==> src/rtl/bitwise_logic_pkg.sv <==
// Shared types and helpers for the pipelined bitwise logic unit.
// The optional match counter (BITWISE_LOGIC_MATCH_CNT_EN) uses MATCH_CNT_W.
package bitwise_logic_pkg;

    localparam int MATCH_CNT_W = 16;

    typedef enum logic [2:0] {
        OP_AND   = 3'b000,
        OP_OR    = 3'b001,
        OP_XOR   = 3'b010,
        OP_XNOR  = 3'b011,
        OP_NAND  = 3'b100,
        OP_NOR   = 3'b101,
        OP_NOT_A = 3'b110,
        OP_PASS  = 3'b111
    } op_e;

    function automatic int unsigned popcount(input logic [63:0] v);
        int unsigned n;
        n = 0;
        for (int i = 0; i < 64; i++) begin
            if (v[i]) n++;
        end
        return n;
    endfunction

endpackage

==> src/rtl/bitwise_logic_core.sv <==
// Purely combinational opcode decode: bitwise result y and per-bit match mask m.
module bitwise_logic_core
    import bitwise_logic_pkg::*;
#(
    parameter int WIDTH = 8
) (
    input  logic [WIDTH-1:0] a,
    input  logic [WIDTH-1:0] b,
    input  op_e              op,
    output logic [WIDTH-1:0] y,
    output logic [WIDTH-1:0] m
);

    always_comb begin
        m = ~(a ^ b);
        y = a;
        unique case (op)
            OP_AND:   y = a & b;
            OP_OR:    y = a | b;
            OP_XOR:   y = a ^ b;
            OP_XNOR:  y = ~(a ^ b);
            OP_NAND:  y = ~(a & b);
            OP_NOR:   y = ~(a | b);
            OP_NOT_A: y = ~a;
            OP_PASS:  y = a;
            default:  y = a;
        endcase
    end

endmodule

==> src/rtl/bitwise_logic_pipe.sv <==
// Two-stage valid/ready bitwise logic unit with equality flag and matching-bit count.
// Define BITWISE_LOGIC_MATCH_CNT_EN to add the saturating match_cnt counter and cnt_clr.
module bitwise_logic_pipe
    import bitwise_logic_pkg::*;
#(
    parameter int WIDTH = 8,
    parameter int SIM_W = $clog2(WIDTH + 1)
) (
    input  logic                   clk,
    input  logic                   rst_n,
    input  logic                   in_valid,
    output logic                   in_ready,
    input  logic [WIDTH-1:0]       a,
    input  logic [WIDTH-1:0]       b,
    input  logic [2:0]             op,
    output logic                   out_valid,
    input  logic                   out_ready,
`ifdef BITWISE_LOGIC_MATCH_CNT_EN
    input  logic                   cnt_clr,
    output logic [MATCH_CNT_W-1:0] match_cnt,
`endif
    output logic [WIDTH-1:0]       y,
    output logic                   eq,
    output logic [SIM_W-1:0]       sim
);

    logic             v1_q, v1_d;
    logic [WIDTH-1:0] y1_q, y1_d;
    logic [WIDTH-1:0] m1_q, m1_d;
    logic             v2_q, v2_d;
    logic [WIDTH-1:0] y2_q, y2_d;
    logic             eq2_q, eq2_d;
    logic [SIM_W-1:0] sim2_q, sim2_d;
    logic [WIDTH-1:0] core_y, core_m;
    logic             ready2;
    logic             in_xfer;

    bitwise_logic_core #(.WIDTH(WIDTH)) u_core (
        .a  (a),
        .b  (b),
        .op (op_e'(op)),
        .y  (core_y),
        .m  (core_m)
    );

    // Readiness ripples backwards from the consumer so a full pipe still streams.
    assign ready2   = !v2_q || out_ready;
    assign in_ready = !v1_q || ready2;
    assign in_xfer  = in_valid && in_ready;

    always_comb begin
        v1_d   = v1_q;
        y1_d   = y1_q;
        m1_d   = m1_q;
        v2_d   = v2_q;
        y2_d   = y2_q;
        eq2_d  = eq2_q;
        sim2_d = sim2_q;
        if (in_xfer) begin
            v1_d = 1'b1;
            y1_d = core_y;
            m1_d = core_m;
        end else if (ready2) begin
            v1_d = 1'b0;
        end
        if (ready2) begin
            v2_d = v1_q;
            if (v1_q) begin
                y2_d   = y1_q;
                eq2_d  = &m1_q;
                sim2_d = SIM_W'(popcount(64'(m1_q)));
            end
        end
    end

    always_ff @(posedge clk or negedge rst_n) begin
        if (!rst_n) begin
            v1_q   <= 1'b0;
            y1_q   <= '0;
            m1_q   <= '0;
            v2_q   <= 1'b0;
            y2_q   <= '0;
            eq2_q  <= 1'b0;
            sim2_q <= '0;
        end else begin
            v1_q   <= v1_d;
            y1_q   <= y1_d;
            m1_q   <= m1_d;
            v2_q   <= v2_d;
            y2_q   <= y2_d;
            eq2_q  <= eq2_d;
            sim2_q <= sim2_d;
        end
    end

    assign out_valid = v2_q;
    assign y         = y2_q;
    assign eq        = eq2_q;
    assign sim       = sim2_q;

`ifdef BITWISE_LOGIC_MATCH_CNT_EN
    logic [MATCH_CNT_W-1:0] match_cnt_q, match_cnt_d;
    logic                   out_xfer;

    assign out_xfer = v2_q && out_ready;

    // Clear wins over a coincident count; the count sticks at all-ones.
    always_comb begin
        match_cnt_d = match_cnt_q;
        if (cnt_clr) begin
            match_cnt_d = '0;
        end else if (out_xfer && eq2_q && (match_cnt_q != '1)) begin
            match_cnt_d = match_cnt_q + 1'b1;
        end
    end

    always_ff @(posedge clk or negedge rst_n) begin
        if (!rst_n) begin
            match_cnt_q <= '0;
        end else begin
            match_cnt_q <= match_cnt_d;
        end
    end

    assign match_cnt = match_cnt_q;
`else
    // Counter not built: outputs come straight from stage 2 only.
`endif

endmodule

==> config.mk <==
export PLATFORM = ihp-sg13g2
export DESIGN_NAME = bitwise_logic_pipe
export DESIGN_NICKNAME = d
export VERILOG_FILES = /design/src/rtl/bitwise_logic_pkg.sv /design/src/rtl/bitwise_logic_core.sv /design/src/rtl/bitwise_logic_pipe.sv
export SDC_FILE = /design/constraint.sdc
export NUM_CORES = 1
export LEC_CHECK = 0
export BUFFER_PORTS_ARGS = -buffer_cell sg13g2_buf_2
export CORE_MARGIN = 20
export CORE_UTILIZATION = 40
export DETAILED_ROUTE_END_ITERATION = 10
export SLEW_MARGIN = 10
export SYNTH_ARGS = -nofsm -noshare
export SYNTH_HDL_FRONTEND = slang
export SYNTH_SLANG_ARGS = --single-unit
==> constraint.sdc <==
create_clock -name clk -period 2.2 [get_ports clk]
set_input_delay 0.11 -clock clk [delete_from_list [all_inputs] [get_ports clk]]
set_output_delay 0.11 -clock clk [all_outputs]
set_load 0.01 [all_outputs]
==> results, run 1 <==
- The per-cell routed wire length is 20.63 um.
- The headroom to the max-slew limit is about nine tenths.
- In the detailed route, the total length drawn on Metal3 is between 3000 and 4000 um.
- In this run the critical register-to-register path is launched from m1_q[4].
- The number of global-route vias before repair was 1950.
- The flow inserted 0 tap cells.
- The horizontal die dimension is approximately 140 um.
- The count of different cell masters after synthesis is 28.
- The antenna diode count is 0.
- The insertion delay of the later-clocked pin in the worst-skew pair is 0.21 ns.
- The clock tree skew after final layout is around 0.0028 ns.
- The number of instances in the synthesized netlist is 284.
- By count the netlist is led by 50 x a21oi_1, 43 x o21ai_1, 34 x nand2_1.
- The utilization after layout is 46.98%.
- The post-detailed-route via-to-cell ratio is 5.994.
- The clock period minus worst slack is 1.405 ns.
- The post-layout instance area is 4411 um^2.
- In the final layout, the share of cells above drive strength 1 is 14.07%.
- Once the floorplan was initialized, standard cells occupied 42.24% of the core.
- In this run the cell area measured after placement is 4269 um^2.
- For this run, the leading register cell type out of synthesis is dfrbpq_1.
- The number of cells on the worst reg-to-reg path is 8.
- The total CTS buffers is 9.
- The floorplan step defined a die boundary enclosing 19480 um^2.
- The count of cells resized by post-cts repair is 0.
- The worst setup slack for register-to-register paths is around 0.80 ns.
- The tool flagged a number of max-cap violations equal to 0.
- The final hold violation count is 0.
- The DRC violations left is 0.
- IR analysis of the VDD net gives a maximum drop of 4.985 mV.
- The worst setup path startpoint is m1_q[4].
- The final setup TNS is 0 ns.
- From synthesis to final layout, the design area changed by 11.21%.
- The first detailed-routing pass took 4 iterations.
- The clock drives 30 sinks.
- The pin count of the biggest net entering global routing is 9.
- The total number of nets in the final design is 357.
- TritonCTS built the clock tree.
- By area the synthesized netlist is led by dfrbpq_1 37%, a21oi_1 11%, o21ai_1 9.8%, mux2_1 6.4%, nand2_1 6.2%.
- The detailed placement HPWL is 5476 um.
- The aggregate global routing overflow is 0.
- The cell area that synthesis handed to floorplanning was 3966 um^2.
- The category of the worst setup path launch point is a flop.
- The root cell of the clock tree is buf_4.
- Among all cell types in the netlist, the one instantiated most often is a21oi_1.
- Counting tap cells, the placed design contains a total of 323 instances.
- After layout, the worst path uses 63.86% of the clock period.
- In this run the static leakage power is 329.1 nW.
- After synthesis, flip-flops and latches occupy 37.05% of the total area.
- The region available for standard cell placement spans 9390 um^2.
- Averaged over all synthesized cells, the footprint is 13.97 um^2.
- Buffers placed on the I/O ports in this run total 37.
- The register clock-pin slew on the reported worst setup and hold paths is 0.04 ns.
- The worst register-to-register path ends at eq.
- The slowest cell on the critical path is dfrbpq_1.
- The count of standard-cell rows is 25.
- The largest area contributor in the synthesized netlist is dfrbpq_1.
- In this run the most critical hold path is launched from in_valid.
- The H-tree level count is 3.
- After clock tree synthesis, the setup repair step added 0 buffers.
- The worst hold path was traced through 2 stages.
- The first global-routing pass estimated 11040 um of wire.
- The die is around 140 um tall.
- The I/O pin count is 38.
- On the worst path, the slowest cell contributes a delay of 0.22 ns.
- The routed layout has roughly 2.0k vias.
- The hold buffer count at CTS is 0.
- The routed design has 6890 um of wire.
- The fraction of synthesized cell area taken by the top area cell type is 37.05%.
- The number of buffers and inverters on the critical path is 1.
- Global routing used 4.944% of the available tracks across all layers.
- Data on the critical path arrives at its endpoint at 1.49 ns.
- The flow ran to the end, and the final reports show no timing, DRC or antenna violations.
- The power density of the placed cells is 375.0 nW/um^2.
- Summed over all nets, wire length on Metal4 after detailed routing comes to around 160 um.
- The critical path's top delay family is compound AO/OA/AOI/OAI gates.
- At the pin with the least slew margin, the transition time is approximately 0.29 ns.
- The max-fanout violation count is 0.
- The worst min-delay path endpoint is v1_q.
- The endpoint required time on the critical path is approximately 2.3 ns.
- The finished layout holds about 330 standard cells, fillers aside.
- The synthesis warning total is 1.
- The critical path is of the reg -> reg type.
- Setup repair after global routing left no endpoint under its margin.
- The number of DRC markers in iteration 0 is 79.
- The count of fill cells added during filler insertion is a little under 600.
- In the final routing, the length of wire on Metal2 measures 3519 um.
- The final number of max-transition violations is 0.
- The antenna violation net count after detailed routing is 0.
- Synthesis produced a netlist with a net count of 307.
- The number of antenna violations at the first check in global routing is 0.
- In this run the worst path has a maximum fanout of 8.
- The maximum count of clock buffers along a single path is 2.
- The maximum clock rate is 711.8 MHz.
- Setup violations remaining at the end of the flow were counted as 0.
- At the end of routability-driven placement, the weighted congestion stood at 0.5002.
- Walking the worst path, the cells encountered are buf_1 -> o21ai_1 -> a21oi_1 -> nor2_1 -> a21oi_1 -> nor3_2 -> nand4_1 -> o21ai_1.
- The post-synthesis sequential element count is 30.
- The type of the worst min-delay path is in -> reg.
- The worst setup path is captured at a flop.
-- flip-flops by register name, summed over array words and instances (netlist names) --
name and flops:
m1_q 8, y1_q 8, y 8, sim 3, eq 1, out_valid 1, v1_q 1
-- report_power, final --
group	switching, W	total, W	internal (W)
registers	0.0000492	0.000936	0.000887
logic	0.000239	0.000441	0.000203
clock network	0.000124	0.000276	0.000152
total	0.000412	0.00165	0.00124
-- how the worst max path moves through the flow --
stage | endpoint | slack [ns] | cells past startpoint
global placement | sim[2] | 0.83 | 8
CTS | eq | 0.82 | 8
detailed placement | eq | 0.83 | 8
floorplan | sim[2] | 0.99 | 8
global route | sim[2] | 0.63 | 8
finish | eq | 0.80 | 8
-- area by class of cell --
class	instances	area [um^2]	share of cell area (%)
Clock buffer	9	130.6	2.962
Clock inverter	2	10.89	0.2468
Inverter	4	21.77	0.4936
Multi-Input combinational cell	224	2239	50.76
Sequential cell	30	1470	33.32
Timing Repair Buffer	65	538.9	12.22
-- per-layer routing --
layer	track usage, %	part of all wire [%]
Metal2	12.25	51
Metal3	8.035	47
Metal4	0	2.3
Metal5	0	0
-- cell families (layout without fill, tap and decap cells) --
group / Yosys count / count (layout) / share of synthesized area, %
DFF: 30 / 30 / 37.05
buffers and inverters: 30 / 80 / 6.496
muxes: 14 / 14 / 6.405
and+or+nand+nor: 89 / 89 / 18.80
xor gates and xnor gates: 23 / 23 / 8.417
AOI/OAI and AO/OA: 98 / 98 / 22.83
-- through the flow --
step	total power [W]	hold WS [ns]	setup slack, ns
2_1_floorplan	0.001253	0.2068	0.9867
3_3_place_gp	0.001383	0.2749	0.8331
3_5_place_dp	0.001391	0.2775	0.8317
4_1_cts	0.001671	0.05233	0.8162
5_1_grt	0.001745	0.04112	0.6341
6_report	0.001654	0.06013	0.7951
-- cells in the final DEF, fill, tap and decap left out --
cell type and count:
buf_2 37, mux2_1 14, or4_1 2, dfrbpq_1 30
nand3_1 2, and3_1 1, nor4_1 1, nor3_1 5
nand4_1 2, buf_1 28, nor2_1 21, xnor2_1 12
nand2b_1 11, o21ai_1 43, or3_1 1, nand3b_1 2
and2_1 1, a21oi_1 50, buf_4 9, inv_1 6
a21o_1 2, nor3_2 1, nand2_1 34, a22oi_1 2
xor2_1 11, nor2b_1 5, a221oi_1 1
(Power assumes the default switching activity.)
==> run 2, diff against run 1 <==
==> constraint.sdc (replaced) <==
create_clock -name clk -period 1.2 [get_ports clk]
set_input_delay 0.06 -clock clk [delete_from_list [all_inputs] [get_ports clk]]
set_output_delay 0.06 -clock clk [all_outputs]
set_load 0.01 [all_outputs]
==> run 2 against run 1 <==
The run now ends with negative setup slack unresolved. Maximum frequency grew 17%. Combinational power rose by 110%. Clock skew rose by 0.0030 ns. Critical path depth unchanged. Cell count increased by 7.5%. First-iteration DRC count rose by 66%. Sequential cell count did not move. Non-clock buffer count increased by 20. Via count increased by 0.65%. Global-route usage rose by 0.24 points. Sequential share of layout area decreased by 2.0 points. Largest cell class unchanged. Highest routed layer unchanged.
==> results, run 2 (synthesis gave the netlist of run 1 again) <==
- Port buffering added 37 buffers.
- The share of total power consumed by net switching is approximately 25%.
- The root cell of the clock tree is buf_4.
- The number of antenna violations at the first check in global routing was 0.
- The checks that failed: negative setup slack.
- The data arrival time of the critical path is 1.30 ns.
- The first global-routing pass estimated 11610 um of wire.
- Setup violations remaining at the end of the flow were counted as 1.
- In this run the power density over the cells is 684.9 nW/um^2.
- The I/O pin count is 38.
- The clock arrives with around 0.0058 ns of skew.
- The endpoint required time on the critical path is 1.30 ns.
- In this run the worst path has a maximum fanout of 8.
- The library cells used most frequently in the layout, excluding fill and tap cells, are 51 x buf_2, 46 x a21oi_1, 43 x o21ai_1.
- Entering global routing, the biggest net connects 9 pins.
- The initial cell density of the core is a little over two fifths.
- The final number of max-transition violations is 0.
- The register clock-pin slew on the reported worst setup and hold paths is 0.04 ns.
- Relative to the synthesized area, the layout overhead comes to 18.71%.
- The detailed placement HPWL is 5749 um.
- On the final layout, the worst hold slack is between 0.05 and 0.06 ns.
- The die boundary height is 139.6 um.
- Cells fill about half of the core in the end.
- The max capacitance violation total is 0.
- The floorplan step set the die width to 139.6 um.
- The DRC violations left is 0.
- The number of DRC markers in iteration 0 is 131.
- STA classifies the critical path startpoint as a flop.
- At the pin with the least slew margin, the transition time is 0.2423 ns.
- After detailed routing, the wire length on Metal2 is 3930 um.
- In this run the tightest slew margin relative to its limit is 90.34%.
- Setup repair after global routing could not meet its margin everywhere.
- The library cell used most frequently in the layout, excluding fill and tap cells, is buf_2.
- The type of the worst min-delay path is in -> reg.
- The insertion delay of the later-clocked pin in the worst-skew pair is 0.22 ns.
- The class of the most critical setup path is reg -> reg.
- The repair_antennas step left the layout with diodes totalling 0.
- The count of standard-cell rows is 25.
- Summed over all nets, wire length on Metal3 after detailed routing comes to roughly 3100 um.
- The H-tree level count is 3.
- The last weighted congestion value of the routability-driven placer is 0.5094.
- For the finished layout, the period the worst path requires is between 1 and 1.5 ns.
- Cells with a size suffix above 1 make up 20.61% of the layout.
- The analysis attributes to net switching a power of 0.0008064 W.
- The total number of nets in the final design is 377.
- The final hold violation count is 0.
- The clock network is responsible for roughly 18% of the overall power.
- The antenna violation net count after detailed routing is 0.
- The global routing usage summed across all routing layers is 5.182%.
- The area inside the core boundary is between 9000 and 10000 um^2.
- The run finished, with violations left.
- TritonCTS built the clock tree.
- The maximum vdd drop is 7.027 mV.
- The final clock period utilization by the worst path is 100.5%.
- Summed over all cells, the static leakage comes to 313.0 nW.
- The per-cell routed wire length is 19.82 um.
- The floorplan die area is 19480 um^2.
- Static timing analysis puts the maximum clock frequency at around 830 MHz.
- The instance area at placement is 4443 um^2.
- The aggregate global routing overflow is 0.
- The maximum count of clock buffers along a single path is 2.
- The max-fanout violation count is 0.
- The number of tap cells added at floorplan is 0.
- The number of global-route vias before repair is 1994.
- The number of vias after detailed routing is 2015.
- In this run, flip-flops and latches consume 53.1% of the power.
- Combinational cells account for 29.4% of the total power.
- After detailed routing, the Metal4 layer carries 68 um of wire.
- The cell-internal power is 0.002418 W.
- The overall routed net length is ~7000 um.
- TritonCTS created 9 clock buffers.
- The kind of end point of the critical path is a flop.
- The clock net sink count is 30.
- Once layout is done, the placed cells without fillers occupy 4708 um^2.
- The final worst setup slack is -0.005468 ns.
- In the routed layout, each cell is associated on average with a via count of approximately 5.6.
- The first TritonRoute pass finished after 4 iterations.
-- run 2: through the flow --
stage	TNS (ns)	setup WS [ns]	total power, W	instances
floorplan	-0.002424	-0.002424	0.002299	284
global placement	0	0.01799	0.002616	341
detailed placement	-0.01418	-0.01418	0.002641	341
CTS	0	0.003955	0.003218	358
global route	-0.1954	-0.08010	0.003409	359
finish	-0.005468	-0.005468	0.003225	359
-- run 2: final cells by class --
cell class	count	area, um^2
fillers	574	4681
inverters	4	21.77
flip-flops and latches	30	1475
clock inverters	2	10.89
clock buffers	14	166.9
repair buffers	85	758.4
multi-input cells	224	2275
-- run 2: critical path, cell delays in order, from the launching register on --
cell	delay [ns]
dfrbpq_2	0.19
buf_8	0.09
o21ai_1	0.14
a21oi_2	0.10
nor2_2	0.08
a21oi_2	0.08
or4_1	0.21
a221oi_1	0.14
a21oi_1	0.05
-- run 2: what timing repair did --
item | 4_1_cts | 5_1_grt
setup endpoints to repair | 2 | 4
pin swaps | 0 | 10
resized for setup | 5 | 10
endpoints found under the hold margin | 1 | 0
hold buffers | 1 | 0
setup buffers | 0 | 1
-- run 2: power groups by stage --
| stage | sequential, W | clock (W) | combinational, W |
|---|---|---|---|
| 6_report | 0.00171 | 0.000564 | 0.000947 |
| 5_1_grt | 0.00174 | 0.000626 | 0.00105 |
| 4_1_cts | 0.00172 | 0.000575 | 0.000927 |
| 3_5_place_dp | 0.00173 | 0 | 0.000912 |
| 3_3_place_gp | 0.00172 | 0 | 0.000893 |
| 2_1_floorplan | 0.00174 | 0 | 0.000559 |
-- run 2: worst paths after layout --
kind,start,endpoint,slack [ns],cells after the start
setup / recovery,m1_q[4],sim[2],-0.005,8
hold / removal,out_ready,out_valid,0.06,3
setup reg to reg,m1_q[4],sim[2],-0.005,8
hold reg to reg,y1_q[1],y1_q[1],0.29,2
max in group asynchronous,rst_n,m1_q[6],0.74,3
min in group asynchronous,rst_n,y1_q[7],0.08,1
-- run 2: per-layer routing --
metal,global-route usage (%),vias to the layer above,share of wire [%]
Metal3,8.180,14,44
Metal1,-,1142,-
Metal4,0,0,0.96
Metal5,0,-,0
Metal2,13.16,859,55
==> run 3, diff against run 2 <==
--- a/config.mk
+++ b/config.mk
@@ -9,6 +9,7 @@
 export CORE_MARGIN = 20
 export CORE_UTILIZATION = 40
 export DETAILED_ROUTE_END_ITERATION = 10
+export SETUP_SLACK_MARGIN = 0.02
 export SLEW_MARGIN = 10
 export SYNTH_ARGS = -nofsm -noshare
 export SYNTH_HDL_FRONTEND = slang
==> run 3 against run 2 <==
The run still ends with negative setup slack unresolved. Routed wire length rose by 1.2%. Critical path depth did not move. Clock-buffer cell count did not move. Die area did not move. Register-to-register slack barely moved. Maximum frequency barely moved. Total power rose by 0.64%. Non-clock buffer count rose by 1. Worst hold slack barely moved. Clock skew barely moved. Largest power group unchanged. Highest routed layer unchanged.
==> results, run 3 (synthesis gave the netlist of run 1 again) <==
- The global routing stage identified its most utilized layer as Metal2.
- The final number of max-transition violations came to 0.
- The root cell of the clock tree is buf_4.
- The transition time at the pin with the least slew margin is 0.2426 ns.
- The clock net in this run drives a total of 30 sinks.
- The checks that failed: negative setup slack.
- After floorplanning, the core was divided into 25 placement rows.
- The count of input and output buffers is 37.
- The DRC violations left is 0.
- The class of the most critical setup path is reg -> reg.
- The cell-internal power is 0.002427 W.
- The max-fanout violation count is 0.
- Combinational logic burns about 30% of the power.
- The fraction of power consumed by the clock network is 17.4%.
- The power consumption is 0.003246 W.
- The clock period minus worst slack is roughly 1.2 ns.
- The Metal4 usage is 0%.
- The clock tree synthesis step divided the H-tree into 3 levels.
- Buffers inserted during clock tree synthesis total 9.
- Summed over all nets, the half-perimeter wirelength after detailed placement is about 5700 um.
- Pin placement for this block handled 38 I/O pins.
- The global routing usage summed across all routing layers is under 10%.
- The count of final setup violators is 1.
- The maximum vdd drop is 5.173 mV.
- The initial cell density of the core is a little over two fifths.
- The share of total power consumed by net switching is around a quarter.
- Entering global routing, the biggest net connects 9 pins.
- The final route contains just over 2k vias.
- The post-route netlist has 20.56% of its cells at a drive strength greater than 1.
- The die boundary height is 139.6 um.
- STA classifies the critical path startpoint as a flop.
- In this run the deepest clock path goes through 2 buffers.
- Summed over all nets, the switching power comes to ~0.00082 W.
- The floorplan step defined a die boundary enclosing 19480 um^2.
- The max capacitance violation total is 0.
- The worst pin sits at a relative slew slack of 90.32%.
- The signal on the critical path passes through buf_8 -> o21ai_1 -> a21oi_2 -> nor2_2 -> a21oi_2 -> or4_1 -> a221oi_1 -> a21oi_1.
- The leakage power summed over all cells is between 300 and 400 nW.
- TritonCTS built the clock tree.
- The number of antenna violations at the first check in global routing was 0.
- The total number of nets in the final design is 378.
- The Metal2 layer usage reported by global route is 13.43%.
- The antenna diode count is 0.
- After detailed routing, the average wire length per cell comes to 20.01 um.
- For this block, the routed nets add up to 7204 um of wire.
- The number of global-route vias before repair is 2011.
- Setup repair after global routing could not meet its margin everywhere.
- The register clock-pin slew on the reported worst setup and hold paths is 0.04 ns.
- The share of total power dissipated in sequential elements is 52.8%.
- The aggregate global routing overflow is 0.
- The first-pass GRT wire length is 11720 um.
- The post-detailed-route via-to-cell ratio is 5.617.
- The worst hold margin is 0.05507 ns.
- The Metal3 usage in global routing is about 8%.
- At the later pin of the worst-skew pair, clock insertion delay measures 0.22 ns.
- The worst setup path is captured at a flop.
- The number of tap cells added at floorplan is 0.
- The stage delay of the slowest cell on the critical path is 0.21 ns.
- In the layout the commonest cells are 51 x buf_2, 46 x a21oi_1, 43 x o21ai_1.
- The maximum clock rate is 829.2 MHz.
- From synthesis to final layout, the design area changed by 18.89%.
- Along the worst path, the maximum fanout reaches 8.
- The min-delay analysis places its worst path in the category in -> reg.
- Clock skew on the completed layout was measured at a little under 0.006 ns.
- The detail route stage leaves a number of antenna-violating nets equal to 0.
- Routability-driven placement finished with a final weighted congestion of between 0.5 and 0.6.
- The flow ran to the end, but the final reports show violations.
- The most frequent cell on the critical path is a21oi_2.
- The area inside the core boundary is 9390 um^2.
- The pre-antenna-repair detailed-routing pass consisted of 4 iterations.
- The horizontal die dimension is 139.6 um.
- The final hold violation count is 0.
- The final clock period utilization by the worst path is 100.5%.
- STA puts the critical path data required time at 1.30 ns.
- The data arrival time of the critical path is 1.30 ns.
- The power density of the placed cells is 688.3 nW/um^2.
- The slowest cell on the critical path is or4_1.
- The final worst setup slack is -0.005971 ns.
- The commonest non-fill, non-tap cell in the layout is buf_2.
- The number of DRC markers in iteration 0 is 145.
-- run 3: changes by cell type in the layout (fill, tap and decap cells not counted), sizes merged --
cell  change
buf       +1
-- run 3: layout make-up --
class                           instances  area [um^2]
Clock buffer                           14        166.9
Clock inverter                          2        10.89
Fill cell                             574         4674
Inverter                                4        21.77
Multi-Input combinational cell        224         2275
Sequential cell                        30         1475
Timing Repair Buffer                   86        765.7
-- run 3: worst paths after layout --
path | from | to | slack [ns] | cells after the start
max | m1_q[4] | sim[2] | -0.006 | 8
min | out_ready | out_valid | 0.06 | 3
max reg2reg | m1_q[4] | sim[2] | -0.006 | 8
min reg2reg | y1_q[1] | y1_q[1] | 0.29 | 2
max in group asynchronous | rst_n | m1_q[6] | 0.74 | 3
min in group asynchronous | rst_n | y1_q[7] | 0.08 | 1
-- run 3: metal layers --
layer	vias up	part of all wire, %	wire length (um)
Metal1	1144	-	-
Metal2	864	55	3992
Metal3	14	44	3144
Metal4	0	0.93	67
Metal5	-	0	0
-- run 3: what timing repair did --
| action | in CTS | in global routing |
|---|---|---|
| endpoints found under the setup margin | 3 | 4 |
| pin swaps | 0 | 8 |
| setup buffers | 2 | 0 |
| hold endpoints to repair | 1 | 0 |
| hold buffers | 1 | 0 |
| resized for setup | 9 | 6 |
-- run 3: worst max-delay path: cells and delay by family (launching register included) --
kind            cells  cell delay [ns]
buf+inv             1             0.09
compound gates      5             0.52
flops               1             0.19
simple gates        2             0.29
-- run 3: power by group through the flow --
| stage | Sequential, W | Combinational [W] | Clock, W |
|---|---|---|---|
| after global placement | 0.00172 | 0.000893 | 0 |
| after detailed placement | 0.00173 | 0.000912 | 0 |
| final | 0.00171 | 0.000967 | 0.000564 |
| after floorplan | 0.00174 | 0.000559 | 0 |
| after CTS | 0.00172 | 0.000955 | 0.000575 |
| after global routing | 0.00174 | 0.00107 | 0.000626 |
-- run 3: stage by stage --
stage	instance area (um^2)	cells	utilization (%)	setup WS [ns]	TNS, ns
3_5_place_dp	4443	341	47.32	-0.01418	-0.01418
4_1_cts	4685	360	49.89	0.02030	0
3_3_place_gp	4443	341	47.32	0.01799	0
6_report	4716	360	50.22	-0.005971	-0.005971
2_1_floorplan	3968	284	-	-0.002424	-0.002424
5_1_grt	4716	360	50.22	-0.08042	-0.2257
